## config.mk

```make
export PLATFORM = asap7
export DESIGN_NAME = cpu_reg_bank
export DESIGN_NICKNAME = d
export VERILOG_FILES = /design/src/rtl/cpu_reg_pkg.sv /design/src/rtl/reg_chan.sv /design/src/rtl/cpu_reg_bank.sv
export SDC_FILE = /design/constraint.sdc
export NUM_CORES = 1
export LEC_CHECK = 0
export BUFFER_PORTS_ARGS = -buffer_cell BUFx4_ASAP7_75t_R
export CORE_ASPECT_RATIO = 2
export CORE_UTILIZATION = 40
export CORNER = WC
export CTS_CLUSTER_SIZE = 40
export DETAILED_ROUTE_END_ITERATION = 8
export GPL_TIMING_DRIVEN = 0
export SETUP_SLACK_MARGIN = 30.0
export SKIP_LAST_GASP = 1
export SYNTH_ARGS = -nofsm -noshare
export SYNTH_HDL_FRONTEND = slang
export SYNTH_SLANG_ARGS = --single-unit
```

## constraint.sdc

```tcl
# times in ps, capacitances in fF
create_clock -name CLK -period 940 [get_ports CLK]
set_clock_uncertainty 5 [all_clocks]
set_input_delay 141 -clock CLK [delete_from_list [all_inputs] [get_ports CLK]]
set_output_delay 141 -clock CLK [all_outputs]
set_load 2 [all_outputs]
```

## src/rtl/cpu_reg_pkg.sv

```systemverilog
// ============================================================================
// Module : cpu_reg_pkg
// Brief  : Shared op encodings, memory-FSM state type and parameter defaults
//          for the cpu_reg_bank channel register bank.
// Rev    : 1.0 - initial release
// ============================================================================
`default_nettype none

package cpu_reg_pkg;

  localparam int DEF_WIDTH    = 32;
  localparam int DEF_NCH      = 4;
  localparam int DEF_INC_STEP = 4;
  localparam int DEF_TMO      = 16;

  localparam logic [1:0] OP_HOLD = 2'b00;
  localparam logic [1:0] OP_LOAD = 2'b01;
  localparam logic [1:0] OP_INC  = 2'b10;
  localparam logic [1:0] OP_CLR  = 2'b11;

  typedef enum logic {
    ST_IDLE = 1'b0,
    ST_WAIT = 1'b1
  } mem_state_e;

  // Select width never collapses to zero, even for a single channel
  function automatic int sel_width(input int n);
    return (n > 1) ? $clog2(n) : 1;
  endfunction

endpackage

`default_nettype wire

```

## src/rtl/reg_chan.sv

```systemverilog
// ============================================================================
// Module : reg_chan
// Brief  : One channel register with op decode, memory-load override and
//          optional even-parity storage (macro CPU_REG_BANK_PARITY_EN).
// Rev    : 1.0 - initial release
// ============================================================================
`default_nettype none

module reg_chan
  import cpu_reg_pkg::*;
#(
  parameter int WIDTH    = DEF_WIDTH,
  parameter int INC_STEP = DEF_INC_STEP
)(
  input  logic             CLK,
  input  logic             RST,
  input  logic             op_en_i,
  input  logic [1:0]       op_i,
  input  logic [WIDTH-1:0] ds_i,
  input  logic             mem_we_i,
  input  logic [WIDTH-1:0] mem_data_i,
`ifdef CPU_REG_BANK_PARITY_EN
  input  logic             par_inj_i,
  output logic             par_err_o,
`endif
  output logic [WIDTH-1:0] q_o
);

  logic [WIDTH-1:0] data_q;
  logic [WIDTH-1:0] data_d;

  // The memory load has priority over any op aimed at this channel
  always_comb begin
    data_d = data_q;
    if (mem_we_i) begin
      data_d = mem_data_i;
    end else if (op_en_i) begin
      case (op_i)
        OP_LOAD: data_d = ds_i;
        OP_INC:  data_d = data_q + WIDTH'(INC_STEP);
        OP_CLR:  data_d = '0;
        default: data_d = data_q;
      endcase
    end
  end

  always_ff @(posedge CLK or posedge RST) begin
    if (RST) begin
      data_q <= '0;
    end else begin
      data_q <= data_d;
    end
  end

  assign q_o = data_q;

`ifdef CPU_REG_BANK_PARITY_EN
  logic par_q;
  logic wr_en;

  assign wr_en = mem_we_i | (op_en_i & (op_i != OP_HOLD));

  always_ff @(posedge CLK or posedge RST) begin
    if (RST) begin
      par_q <= 1'b0;
    end else if (wr_en) begin
      par_q <= (^data_d) ^ par_inj_i;
    end
  end

  assign par_err_o = (^data_q) ^ par_q;
`endif

endmodule

`default_nettype wire

```

## src/rtl/cpu_reg_bank.sv

```systemverilog
// ============================================================================
// Module : cpu_reg_bank
// Brief  : NCH-channel register bank with per-channel ops and a memory-fed
//          load FSM with timeout. Optional parity via CPU_REG_BANK_PARITY_EN.
// Rev    : 1.0 - initial release
// ============================================================================
`default_nettype none

module cpu_reg_bank
  import cpu_reg_pkg::*;
#(
  parameter  int WIDTH    = DEF_WIDTH,
  parameter  int NCH      = DEF_NCH,
  parameter  int INC_STEP = DEF_INC_STEP,
  parameter  int TMO      = DEF_TMO,
  localparam int SW       = sel_width(NCH)
)(
  input  logic                 CLK,
  input  logic                 RST,
  input  logic [SW-1:0]        Sel,
  input  logic [1:0]           Op,
  input  logic [WIDTH-1:0]     Ds,
  input  logic                 MemReq,
  input  logic [WIDTH-1:0]     MemDs,
  input  logic                 MOC,
  output logic                 Busy,
  output logic                 Done,
  output logic                 TimeoutErr,
`ifdef CPU_REG_BANK_PARITY_EN
  input  logic                 ParInj,
  output logic [NCH-1:0]       ParErr,
`endif
  output logic [NCH*WIDTH-1:0] Qs
);

  localparam int CW = $clog2(TMO);

  mem_state_e    state_q, state_d;
  logic [CW-1:0] cnt_q,   cnt_d;
  logic [SW-1:0] tgt_q,   tgt_d;
  logic          done_q,  done_d;
  logic          terr_q,  terr_d;
  logic          sel_valid;
  logic          load_mem;

  // A power-of-two channel count makes every select value legal
  if (NCH == (1 << SW)) begin : g_sel_full
    assign sel_valid = 1'b1;
  end else begin : g_sel_part
    assign sel_valid = ({1'b0, Sel} < (SW+1)'(NCH));
  end

  always_ff @(posedge CLK or posedge RST) begin
    if (RST) begin
      state_q <= ST_IDLE;
      cnt_q   <= '0;
      tgt_q   <= '0;
      done_q  <= 1'b0;
      terr_q  <= 1'b0;
    end else begin
      state_q <= state_d;
      cnt_q   <= cnt_d;
      tgt_q   <= tgt_d;
      done_q  <= done_d;
      terr_q  <= terr_d;
    end
  end

  always_comb begin
    state_d  = state_q;
    cnt_d    = cnt_q;
    tgt_d    = tgt_q;
    done_d   = 1'b0;
    terr_d   = terr_q;
    load_mem = 1'b0;
    case (state_q)
      ST_IDLE: begin
        if (MemReq && sel_valid) begin
          tgt_d   = Sel;
          cnt_d   = '0;
          terr_d  = 1'b0;
          state_d = ST_WAIT;
        end
      end
      ST_WAIT: begin
        if (MOC) begin
          load_mem = 1'b1;
          done_d   = 1'b1;
          state_d  = ST_IDLE;
        end else if (cnt_q == CW'(TMO - 1)) begin
          terr_d   = 1'b1;
          state_d  = ST_IDLE;
        end else begin
          cnt_d    = cnt_q + 1'b1;
        end
      end
      default: state_d = ST_IDLE;
    endcase
  end

  assign Busy       = (state_q == ST_WAIT);
  assign Done       = done_q;
  assign TimeoutErr = terr_q;

  for (genvar i = 0; i < NCH; i++) begin : g_chan
    logic op_en;
    logic mem_we;

    assign op_en  = sel_valid && (Sel == SW'(i));
    assign mem_we = load_mem && (tgt_q == SW'(i));

    reg_chan #(
      .WIDTH    (WIDTH),
      .INC_STEP (INC_STEP)
    ) u_chan (
      .CLK        (CLK),
      .RST        (RST),
      .op_en_i    (op_en),
      .op_i       (Op),
      .ds_i       (Ds),
      .mem_we_i   (mem_we),
      .mem_data_i (MemDs),
`ifdef CPU_REG_BANK_PARITY_EN
      .par_inj_i  (ParInj),
      .par_err_o  (ParErr[i]),
`endif
      .q_o        (Qs[i*WIDTH +: WIDTH])
    );
  end

endmodule

`default_nettype wire

```

# After elaboration in Yosys (flattened, before gate mapping)
# Index checks and enable logic that the tools add are counted.
classes:
  n_eq_ne: 14
  muxes: 26
  reduce_logical: 21
  n_addsub: 5
  bitwise_logic: 1
op_table:
  columns: ["operator", "n"]
  rows:
  - ["one-hot mux 32 bit (3 select lines)", 4]
  - ["two-way mux 32 bit", 8]
  - ["adder 32 x 3 -> 32 bit (second input constant)", 4]
  - ["nonzero test 4 bit", 4]
  - ["== test 2 bit (second input constant)", 6]
  - ["two-way mux 4 bit", 3]
  - ["AND reduction 2 bit", 5]
  - ["two-way mux 1 bit", 8]
  - ["one-hot mux 4 bit (2 select lines)", 1]
  - ["nonzero test 2 bit", 4]
  - ["== test 2 x 1 -> 1 bit (second input constant)", 3]
  - ["inequality test 2 bit (second input constant)", 3]
  - ["AND reduction 3 bit", 2]
  - ["adder 4 x 1 -> 4 bit (second input constant)", 1]
  - ["== test 4 bit (second input constant)", 1]
  - ["logical AND 1 bit", 4]
  - ["logical NOT 2 bit", 2]
  - ["one-hot mux 1 bit (2 select lines)", 2]
  - ["inequality test 2 x 1 -> 1 bit (second input constant)", 1]
  - ["inverter 1 bit", 1]
word_totals:
  out_inout_bits: 131
  inputBits: 72
  regBits: 137

# Longest topological paths before layout
# Gate-level depths: netlist (run 1).
depth:
  depth_word: 5
  depth_mapped: 9

# By module
# Synthesis (run 1) repeated with hierarchy kept, for this count alone.
hier_totals:
  hier_cells: 1140
  hier_area_um2: 148.293
modules_own_cells:
  columns: ["module", "n_inst", "cells_each", "area_per_inst_um2"]
  rows:
  - ["reg_chan", 4, 271, 35.240]
  - ["cpu_reg_bank", 1, 56, 7.334]

# Worst setup path before layout (run 1)
# OpenSTA, ideal clock, no wires.
synth_path:
  kind: "reg-to-reg"
  startpoint: "reg g_chan[0].u_chan.data_q[6]"
  endpoint: "reg g_chan[0].u_chan.data_q[29]"
  t_arrival_ps: 544.5
  stages_incl_launch_ff: 9
  path_slack_ps: 378.6
  period_less_slack_ps: 561.4
  path_buffers: 2
  required_ps: 923.1
  path_cell_list: "DFFASRHQNx1 -> OR5x1 -> BUFx6f -> OR5x1 -> BUFx6f -> OR4x1 -> OA211x2 -> OR4x1 -> OA21x2"
synth_via:
  elab_chain_len: 4
synth_lines:
  columns: ["item", "line", "text"]
  rows:
  - ["start: declaration", "reg_chan.sv:29", "logic [WIDTH-1:0] data_q;"]
  - ["start signal: assignment", "reg_chan.sv:51", "data_q <= data_d;"]
  - ["adder 32 x 3 -> 32 bit", "reg_chan.sv:40", "OP_INC: data_d = data_q + WIDTH'(INC_STEP);"]
  - ["one-hot mux 32 bit (3 select lines)", "reg_chan.sv:38", "case (op_i)"]
  - ["two-way mux 32 bit", "reg_chan.sv:37", "end else if (op_en_i) begin"]
  - ["two-way mux 32 bit", "reg_chan.sv:35", "if (mem_we_i) begin"]
# No other way between the ends. The select of a mux whose other input is x is not followed.
# A chain may end at the register's enable or synchronous reset.

# Worst setup path after layout (run 1)
layout_path:
  startpoint: "reg g_chan[2].u_chan.data_q[6]"
  endpoint: "reg g_chan[2].u_chan.data_q[28]"
layout_via:
  elab_chain_len: 4
layout_lines:
  columns: ["item", "line"]
  rows:
  - ["start: declaration", "reg_chan.sv:29"]
  - ["start signal: assignment", "reg_chan.sv:51"]
  - ["adder 32 x 3 -> 32 bit", "reg_chan.sv:40"]
  - ["one-hot mux 32 bit (3 select lines)", "reg_chan.sv:38"]
  - ["two-way mux 32 bit", "reg_chan.sv:37"]
  - ["two-way mux 32 bit", "reg_chan.sv:35"]
# No other way between the ends. The select of a mux whose other input is x is not followed.

==> reports/results.ini, run 1 <==
[routing]
first_pass_iters=5
wl_per_cell_um=3.52
routed_wl_um=6010
route.detailed.drc=0
vias=14400
ant_nets=0
drtIter0Drc=499
vias_per_cell=8.45

[critical_path]
worst-endpoint-required_ps=1014
crit_slowest_cell=DFFASRHQNx1
timing.rr.end=g_chan[2].u_chan.q_o[28]$_DFFE_PP0P_
worst-path-max-fanout=10
crit_path_cell_trace=OR5x1 > BUFx2 > OR3x1 > BUFx2 > OR3x1 > XNOR2x2 > AND2x2 > OA222x2
rrSetupSlack_ps=327
end_kind=register
crit_path_start_kind=register
path_class=register to register
slowest_delay_ps=116
arrival_ps=687
rr_startpoint=g_chan[2].u_chan.q_o[6]$_DFFE_PP0P_
reg2reg_depth=8

[logic_synthesis]
synth_area_um2=149
postSynth.asyncResetShare_pct=100
ys_warn_count=1
synth_seq_area_share_pct=34.9
synth_area_per_cell_um2=0.131
synth_cell_types=43
ys.flop_type=DFFASRHQNx1
ys_seq_elements=137
syn_inst=1136

[layout]
area_delta_synth_final_pct=27.5
final_cell_mix=BUFx4, INVx1, DFFASRHQNx1, TIEHIx1, AO21x1
diodes=0
drive_gt1_share_pct=39.5
nNetsFinal=1567
layout_commonest_cell=BUFx4
design_area_um2=190

[sta]
slew_headroom_pct=45.9
drv_slew=0
hold_viol_final=0
fin_crit_ps=613
period_share_pct=65.2
fmax_mhz=1630
rsz0062_at_grt=false
worst_pin_slew_ps=173
setup_violations=0

[pwr]
finalPower_uw=747
leakagePower_nw=1900
power-per-cell-area_mw_per_mm2=3940
ir_drop_mv=1.49

[clock_network]
cts_buffers=17
cts_root_buf=BUFx8
htreeDepth=4
cts_setup_buffers=0
cts-resized-gates=0
clk_pin_slew_ps=19
ctsHoldBuffers=0
insertion_delay_ps=116
cts_buffer_depth=2
cts_tree=built
cts_num_sinks=137

[floorplan]
die_w_um=15.6
dieHeight_um=29.3
die-area_um2=458
core-area_um2=366
start_util_pct=40.6
row_count=100
pin_count=203

[place]
dp_hpwl_um=4710
place.port_buffers=200
placed_area_um2=182
place_congestion=0.646

[grt]
grtUsageTotal_pct=15.4
overflow=0
grt_pass1_vias=12400
grt_pass1_wl_um=8220
grt_max_degree=39

[job]
drv_cap=0

[run_status]
status=finished clean

[worst_hold_path]
min_path_type=input port to asynchronous set/reset pin

## registers in the layout, indices dropped and copies added (netlist names)
| register | flops |
|---|---|
| tgt_q | 2 |
| cnt_q | 4 |
| Busy | 1 |
| g_chan.u_chan.q_o | 128 |
| Done | 1 |
| TimeoutErr | 1 |
## layer usage
layer	vias up	wire (µm)	track usage, %
M1	4743	-	-
M5	6	433	6.77
M4	252	705	3.50
M3	1326	3090	34.0
M7	-	11	0.194
M6	4	1	0.0137
M2	8104	1770	30.2
## cell usage after synthesis (2+ instances only)
cell / count / area share [%]
AND4x1: 4 / 0.27
AND2x2: 30 / 1.8
NOR2x1: 16 / 0.94
OR3x1: 75 / 4.4
OA222x2: 12 / 1.4
AOI221x1: 4 / 0.55
OR2x4: 3 / 0.24
AO32x1: 38 / 3.0
OA22x2: 5 / 0.49
BUFx2: 82 / 4.0
XNOR2x2: 50 / 5.4
OA211x2: 70 / 5.5
BUFx3: 4 / 0.24
NAND2x1: 36 / 2.1
OR2x2: 19 / 1.1
AO22x1: 23 / 2.0
AO221x1: 53 / 5.2
DFFASRHQNx1: 137 / 35
OAI21x1: 50 / 3.9
AND3x1: 33 / 1.9
AOI21x1: 4 / 0.31
OR4x2: 2 / 0.16
INVx1: 159 / 4.7
OAI22x1: 4 / 0.39
OA21x2: 70 / 4.8
BUFx6f: 3 / 0.29
AO21x1: 92 / 5.4
OR5x1: 17 / 1.3
OR4x1: 27 / 1.9
## power breakdown
| group | total [mW] | switching [mW] | internal, mW |
|---|---|---|---|
| clock | 0.187 | 0.0659 | 0.121 |
| combinational | 0.333 | 0.148 | 0.183 |
| sequential | 0.227 | 0.0451 | 0.181 |
## kinds of logic after synthesis
| family | after synthesis | synth area share, % |
|---|---|---|
| compound gates | 428 | 33.3 |
| xor+xnor | 52 | 5.62 |
| buf+inv | 251 | 9.49 |
| flops | 137 | 34.9 |
| other cells | 1 | 0.0294 |
| simple gates | 267 | 16.6 |
## worst max path at each step
stage,start,to,cells past startpoint
detailed placement,Sel[1],g_chan[3].u_chan.q_o[20]$_DFFE_PP0P_,7
CTS,g_chan[2].u_chan.q_o[6]$_DFFE_PP0P_,g_chan[2].u_chan.q_o[28]$_DFFE_PP0P_,8
finish,g_chan[2].u_chan.q_o[6]$_DFFE_PP0P_,g_chan[2].u_chan.q_o[28]$_DFFE_PP0P_,8
global placement,RST,g_chan[3].u_chan.q_o[7]$_DFFE_PP0P_,2
global route,g_chan[2].u_chan.q_o[6]$_DFFE_PP0P_,g_chan[2].u_chan.q_o[28]$_DFFE_PP0P_,8
floorplan,RST,Busy$_DFF_PP0_,1
## worst max-delay path: cells and delay by family, from the launching register on
family,cells,cell delay (ps)
flops,1,116
buf+inv,2,112
simple gates,4,245
xor+xnor,1,49
compound gates,1,46
## stage by stage
step	hold slack, ps	instances	setup slack [ps]	utilization, %	setup TNS [ps]
after floorplan	74.0	1272	141	-	0
after detailed placement	77.8	1676	320	49.8	0
final	49.1	1708	327	51.8	0
after global placement	77.3	1672	-158	49.4	-19289
after global routing	43.4	1708	319	51.8	0
after CTS	45.1	1708	334	51.8	0
## final cells by class
class / count / area, µm²
repair buffers: 204 / 21.7
plain buffers: 92 / 7.16
flip-flops and latches: 137 / 51.9
clock inverters: 8 / 0.642
fillers: 2110 / 176
inverters: 159 / 7.00
clock buffers: 24 / 6.68
tie cells: 137 / 5.99
multi-input cells: 747 / 82.6
well taps: 200 / 5.83
Note: power is estimated with default switching activity, not from simulation.
==> run 2: changes to the inputs <==
--- a/config.mk
+++ b/config.mk
@@ -5,6 +5,7 @@
 export SDC_FILE = /design/constraint.sdc
 export NUM_CORES = 1
 export LEC_CHECK = 0
+export ABC_AREA = 1
 export BUFFER_PORTS_ARGS = -buffer_cell BUFx4_ASAP7_75t_R
 export CORE_ASPECT_RATIO = 2
 export CORE_UTILIZATION = 40
==> constraint.sdc (replaced) <==
# times in ps, capacitances in fF
create_clock -name CLK -period 570 [get_ports CLK]
set_clock_uncertainty 5 [all_clocks]
set_input_delay 85.5 -clock CLK [delete_from_list [all_inputs] [get_ports CLK]]
set_output_delay 85.5 -clock CLK [all_outputs]
set_load 2 [all_outputs]
==> run 2 against run 1 <==
Combinational power increased by 71%. Via count increased by 12%. Hold slack worse by 43 ps. Total power rose by 65%. Core utilization is 2.5 points lower. Sequential power increased by 60%. Maximum frequency up 16%. Flip-flop and latch count stayed put. Global-route usage shrank 1.7 points. Synthesized cell count rose by 42%. Critical path depth stayed put. Non-clock buffer count shrank 12.
==> reports/results.ini, run 2 <==
[run_status]
status=finished clean

[layout]
nNetsFinal=2048  ; +31%
largest_reg_flops=128  ; unchanged
design_area_um2=225  ; +19%
drive_gt1_share_pct=23.0  ; -16 points
diodes=0  ; unchanged
area_delta_synth_final_pct=22.4
final_cell_mix=NAND2x1, AO21x1, INVx1
layout_commonest_cell=NAND2x1
n_fill_cell=2705  ; +28%

[pwr]
seqPwrFrac_pct=29.6  ; -0.8 points
combPwrFrac_pct=46.4  ; +1.8 points
leakagePower_nw=2350  ; +24%
power-per-cell-area_mw_per_mm2=5460  ; +39%
p_switching_uw=509  ; +96%
internal-power_uw=719  ; +48%
ir_drop_mv=2.52  ; +69%
switching_share_pct=41.4  ; +6.6 points
clockPowerShare_pct=24.0  ; -1.0 points

[logic_synthesis]
synth_common_cells=NAND2x1, AO21x1, INVx1
syn_inst=1613  ; +42%
post-synth-top-count-cell=NAND2x1
synth_seq_area_share_pct=28.2  ; -6.7 points
synth_cell_types=34  ; -21%
synth_area_per_cell_um2=0.114  ; -13%
ys_warn_count=1  ; unchanged
synth_area_um2=184  ; +24%
synthTopCellsByArea=DFFASRHQNx1, NAND2x1, AO21x1
ys.flop_type=DFFASRHQNx1
ys_seq_elements=137  ; unchanged
synth_top_cell_by_area=DFFASRHQNx1
synth_top_area_share_pct=28.2  ; -6.7 points
postSynth.asyncResetShare_pct=100  ; unchanged

[place]
place.port_buffers=202  ; +1.0%
place_congestion=0.631  ; -2.4%
placed_area_um2=218  ; +20%
dp_hpwl_um=5200  ; +10%

[routing]
first_pass_iters=4  ; -1
drtIter0Drc=316  ; -37%
route.detailed.drc=0  ; unchanged
vias_per_cell=7.33  ; -13%
vias=16200  ; +12%
wl_per_cell_um=2.89  ; -18%
routed_wl_um=6390  ; +6.4%
ant_nets=0  ; unchanged

[sta]
rsz0062_at_grt=false
worst_hold_slack_ps=6.06  ; -43.1 ps
worst_pin_slew_ps=149  ; -24.0 ps
fmax_mhz=1890  ; +16%
fin_crit_ps=529  ; -84.1 ps
period_share_pct=92.8  ; +28 points
slew_headroom_pct=53.4  ; +7.5 points
hold_viol_final=0  ; unchanged
setup_violations=0  ; unchanged
drv_slew=0  ; unchanged

[floorplan]
die_w_um=17.2  ; +9.8%
die-area_um2=555  ; +21%
start_util_pct=40.3  ; -0.37 points
row_count=112  ; +12%
core-area_um2=457  ; +25%
dieHeight_um=32.3  ; +10%
pin_count=203  ; unchanged

[critical_path]
path_class=register to register
worst-endpoint-required_ps=642  ; -372 ps
arrival_ps=601  ; -86 ps
worst-path-max-fanout=6  ; -4
crit_path_start_kind=register
end_kind=register

[grt]
grt_max_degree=53  ; +36%
grtUsageTotal_pct=13.7  ; -1.7 points
overflow=0  ; unchanged
grt_pass1_vias=14100  ; +14%
grt_pass1_wl_um=9070  ; +10%

[clock_network]
insertion_delay_ps=117  ; about the same
cts_root_buf=BUFx8
cts_num_sinks=137  ; unchanged
cts_buffers=17  ; unchanged
cts_buffer_depth=2  ; unchanged
clk_pin_slew_ps=21  ; +2 ps
cts_tree=built
htreeDepth=4  ; unchanged

[job]
drv_cap=0  ; unchanged

[worst_hold_path]
min_path_type=input port to register

[run 2: changes by cell type after synthesis, moves of 30 or more]
cell     before  now
NAND2x1      36  251
NOR2x1       16  211
AO21x1       92  232
AOI21x1       4  108
OAI21x1      50  124
OA211x2      70    6
INVx1       159  222
OR3x1        75   14
AO221x1      53    1
XNOR2x2      50    0
OAI22x1       4   41
AO32x1       38    3
AND2x2       30   60
[run 2: power groups by stage]
stage / Combinational [mW] / Clock [mW] / Sequential, mW
after floorplan: 0.394 / 0 / 0.354
after global placement: 0.566 / 0 / 0.368
after detailed placement: 0.569 / 0 / 0.367
after CTS: 0.571 / 0.297 / 0.364
after global routing: 0.597 / 0.305 / 0.369
final: 0.571 / 0.295 / 0.364
[run 2: layout make-up]
class	count	area (µm²)	share of cell area [%]
multi-input cells	1169	116	51.4
flip-flops and latches	137	51.9	23.0
repair buffers	208	21.8	9.66
inverters	230	10.3	4.56
well taps	224	6.53	2.90
plain buffers	76	6.17	2.74
clock buffers	23	6.11	2.71
tie cells	137	5.99	2.66
clock inverters	9	0.773	0.343
[run 2: worst max-delay path, stage by stage (launching register included)]
cell and delay [ps]:
DFFASRHQNx1 117, NOR2x1 53, NAND2x1 70, NOR2x1 62, NAND2x1 72, INVx1 37
AOI21x1 25, AOI21x1 22, OAI22x1 22
[run 2: layer usage]
metal	wire [µm]	global-route usage (%)	vias up
M1	-	-	5837
M2	2260	29.8	9033
M3	3210	28.8	1228
M4	700	4.15	115
M5	230	3.84	0
M6	0	0	0
M7	0	0	-
[run 2: worst paths after layout]
check	from	to	slack (ps)	depth (start not counted)
max	g_chan[1].u_chan.q_o[2]$_DFFE_PP0P_	g_chan[1].u_chan.q_o[20]$_DFFE_PP0P_	41	8
min	MemDs[3]	g_chan[2].u_chan.q_o[3]$_DFFE_PP0P_	6	3
max reg2reg	g_chan[1].u_chan.q_o[2]$_DFFE_PP0P_	g_chan[1].u_chan.q_o[20]$_DFFE_PP0P_	41	8
min reg2reg	g_chan[3].u_chan.q_o[0]$_DFFE_PP0P_	g_chan[3].u_chan.q_o[0]$_DFFE_PP0P_	80	1
max in group asynchronous	RST	g_chan[2].u_chan.q_o[23]$_DFFE_PP0P_	400	3
min in group asynchronous	RST	g_chan[0].u_chan.q_o[1]$_DFFE_PP0P_	9	2
[run 2: through the flow]
step                util, %  setup TNS, ps  instances  power [mW]  setup slack [ps]
CTS                    49.2              0       2209        1.23              31.9
global placement       47.5           -803       2175       0.934             -17.8
global route           49.3              0       2213        1.27              30.2
detailed placement     47.7              0       2177       0.936              41.2
finish                 49.3              0       2213        1.23              41.1
floorplan                 -              0       1749       0.749               113
[run 2: cell families after synthesis]
| logic type | Yosys count | synth area share (%) |
|---|---|---|
| DFF | 137 | 28.2 |
| other | 1 | 0.0238 |
| AOI/OAI and AO/OA | 579 | 33.9 |
| xor gates and xnor gates | 10 | 0.871 |
| buffers and inverters | 306 | 8.89 |
| and+or+nand+nor | 580 | 28.1 |
[run 2: timing repair]
item                                   4_1_cts  5_1_grt
endpoints found under the hold margin        0        0
setup buffers                                0        4
resized for setup                            0        1
setup endpoints to repair                    0       22
hold buffers                                 0        0
==> run 3: changes to the inputs <==
--- a/config.mk
+++ b/config.mk
@@ -13,6 +13,7 @@
 export CTS_CLUSTER_SIZE = 40
 export DETAILED_ROUTE_END_ITERATION = 8
 export GPL_TIMING_DRIVEN = 0
+export PLACE_DENSITY = 0.63
 export SETUP_SLACK_MARGIN = 30.0
 export SKIP_LAST_GASP = 1
 export SYNTH_ARGS = -nofsm -noshare
==> run 3 against run 2 <==
Combinational power barely moved. Register-to-register slack improved by 6 ps. Core utilization rose by 0.20 points. Setup slack improved by 6.4 ps. Flip-flop and latch count did not move. Global-route usage fell by 0.19 points. Sequential power barely moved. Largest power group unchanged. Maximum frequency rose by 1.2%. Clock power rose by 2%.
==> reports/results.ini, run 3 (synthesis gave the netlist of run 2 again) <==
[run_status]
status=finished clean

[routing]
first_pass_iters=5  ; +1
wl_per_cell_um=2.84  ; -1.7%
route.detailed.drc=0  ; unchanged
wl_m2_um=2190  ; -3.1%
vias=16300  ; +0.62%
vias_per_cell=7.36  ; +0.48%
routed_wl_um=6290  ; -1.5%
ant_nets=0  ; unchanged
drtIter0Drc=302  ; -4.4%
dr_wl_m3_um=3160  ; -1.6%
route.m4.wl_um=782  ; +12%

[pwr]
internal-power_uw=716  ; -0.50%
power-per-cell-area_mw_per_mm2=5470  ; +0.11%
switching_share_pct=42.0  ; +0.59 points
clockPowerShare_pct=24.3  ; +0.3 points
combPwrFrac_pct=46.2  ; -0.2 points
leakagePower_nw=2360  ; +0.24%
finalPower_mw=1.24  ; +0.51%
ir_drop_mv=2.79  ; +11%
seqPwrFrac_pct=29.4  ; -0.2 points
p_switching_uw=519  ; +2.0%

[critical_path]
slowest_delay_ps=117  ; about the same
worst-endpoint-required_ps=646  ; +4 ps
end_kind=register
worst-path-max-fanout=7  ; +1
crit_slowest_cell=DFFASRHQNx1
rr_startpoint=g_chan[1].u_chan.q_o[2]$_DFFE_PP0P_
crit_path_cell_trace=NOR2x1 > NAND2x1 > NOR2x1 > NAND2x1 > NOR2x1 > AOI21x1 > AOI21x1 > OAI21x1
crit_path_start_kind=register
worst_path_most_repeated_cell=NOR2x1
path_class=register to register
startpoint=g_chan[1].u_chan.q_o[2]$_DFFE_PP0P_
arrival_ps=599  ; -2 ps

[layout]
design_area_um2=226  ; +0.40%
nNetsFinal=2051  ; +0.15%
seqCellArea_um2=51.9  ; unchanged
layout_commonest_cell=NAND2x1
largest_reg_flops=128  ; unchanged
area_delta_synth_final_pct=22.9
n_fill_cell=2688  ; -0.63%
drive_gt1_share_pct=23.1  ; +0.066 points
final_cell_mix=NAND2x1, AO21x1, INVx1
diodes=0  ; unchanged
multi_input_area_um2=116  ; about the same

[floorplan]
start_util_pct=40.3  ; unchanged
dieHeight_um=32.3  ; unchanged
pin_count=203  ; unchanged
row_count=112  ; unchanged
core-area_um2=457  ; unchanged
die_w_um=17.2  ; unchanged
die-area_um2=555  ; unchanged

[sta]
fin_crit_ps=523  ; -6.36 ps
worst_pin_slew_ps=140  ; -8.93 ps
setup_violations=0  ; unchanged
period_share_pct=91.7  ; -1.1 points
rsz0062_at_grt=false
slew_headroom_pct=56.2  ; +2.8 points
fmax_mhz=1910  ; +1.2%
hold_viol_final=0  ; unchanged
drv_slew=0  ; unchanged

[clock_network]
clk_pin_slew_ps=22  ; about the same
cts_num_sinks=137  ; unchanged
ctsHoldBuffers=0  ; unchanged
htreeDepth=4  ; unchanged
cts_root_buf=BUFx8
cts_buffers=17  ; unchanged
insertion_delay_ps=118  ; about the same
cts_buffer_depth=2  ; unchanged
cts_tree=built

[job]
drv_cap=0  ; unchanged

[grt]
grt_max_degree=53  ; unchanged
overflow=0  ; unchanged
grt_pass1_wl_um=8960  ; -1.2%
grtUsageTotal_pct=13.5  ; -0.19 points
grt_pass1_vias=14100  ; -0.092%

[place]
place.port_buffers=202  ; unchanged
dp_hpwl_um=5090  ; -2.2%
placed_area_um2=218  ; about the same
place_congestion=0.642  ; +1.7%

[worst_hold_path]
min_path_type=input port to asynchronous set/reset pin

run 3: cell count changes in the layout (fill, tap and decap cells not counted), sizes merged:
| cell | before | now |
|---|---|---|
| CKINVDC | 0 | 3 |
| BUF | 307 | 306 |
| INV | 239 | 240 |
run 3: timing repair:
action                                 CTS  global route
endpoints found under the hold margin    0             0
resized for setup                        0             1
setup endpoints to repair                0            38
setup buffers                            0             7
run 3: path summary, 6_finish.rpt:
check | slack (ps) | endpoint | depth (start not counted)
hold reg to reg | 78 | g_chan[3].u_chan.q_o[1]$_DFFE_PP0P_ | 1
max in group asynchronous | 405 | g_chan[2].u_chan.q_o[30]$_DFFE_PP0P_ | 3
setup reg to reg | 47 | g_chan[1].u_chan.q_o[24]$_DFFE_PP0P_ | 8
min in group CLK | 7 | g_chan[2].u_chan.q_o[3]$_DFFE_PP0P_ | 3
setup / recovery | 47 | g_chan[1].u_chan.q_o[24]$_DFFE_PP0P_ | 8
hold / removal | 2 | TimeoutErr$_DFFE_PP0P_ | 2
run 3: area by class of cell:
class / instances / area share, %
Tie cell: 137 / 2.65
Tap cell: 224 / 2.89
Clock inverter: 13 / 0.870
Multi-Input combinational cell: 1169 / 51.2
Buffer: 76 / 2.73
Timing Repair Buffer: 211 / 9.70
Inverter: 230 / 4.54
Clock buffer: 19 / 2.51
Sequential cell: 137 / 23.0
run 3: layer usage:
layer | track usage [%] | vias up | share of wire, %
M1 | - | 5843 | -
M2 | 30.1 | 9097 | 35
M3 | 28.4 | 1276 | 50
M4 | 4.03 | 97 | 12
M5 | 2.97 | 0 | 2.7
M6 | 0 | 0 | 0
M7 | 0 | - | 0
run 3: through the flow:
stage / setup WS, ps / std cells / hold slack [ps] / util [%] / TNS, ps
5_1_grt: 36.8 / 2216 / 0.659 / 49.5 / 0
3_5_place_dp: 43.2 / 2177 / 77.2 / 47.7 / 0
3_3_place_gp: -13.4 / 2175 / 76.9 / 47.5 / -642
6_report: 47.4 / 2216 / 1.92 / 49.5 / 0
4_1_cts: 36.4 / 2209 / 1.15 / 49.4 / 0
2_1_floorplan: 113 / 1749 / 74.0 / - / 0
run 3: critical path: cells and delay by family (launching register included):
family,cells,cell delay (ps)
flops,1,117
compound gates,3,65
simple gates,5,296
run 3: power by group through the flow:
stage          clock [mW]  sequential [mW]  combinational (mW)
4_1_cts             0.302            0.363               0.570
5_1_grt             0.310            0.369               0.599
2_1_floorplan           0            0.354               0.394
3_5_place_dp            0            0.367               0.568
3_3_place_gp            0            0.367               0.565
6_report            0.301            0.364               0.572
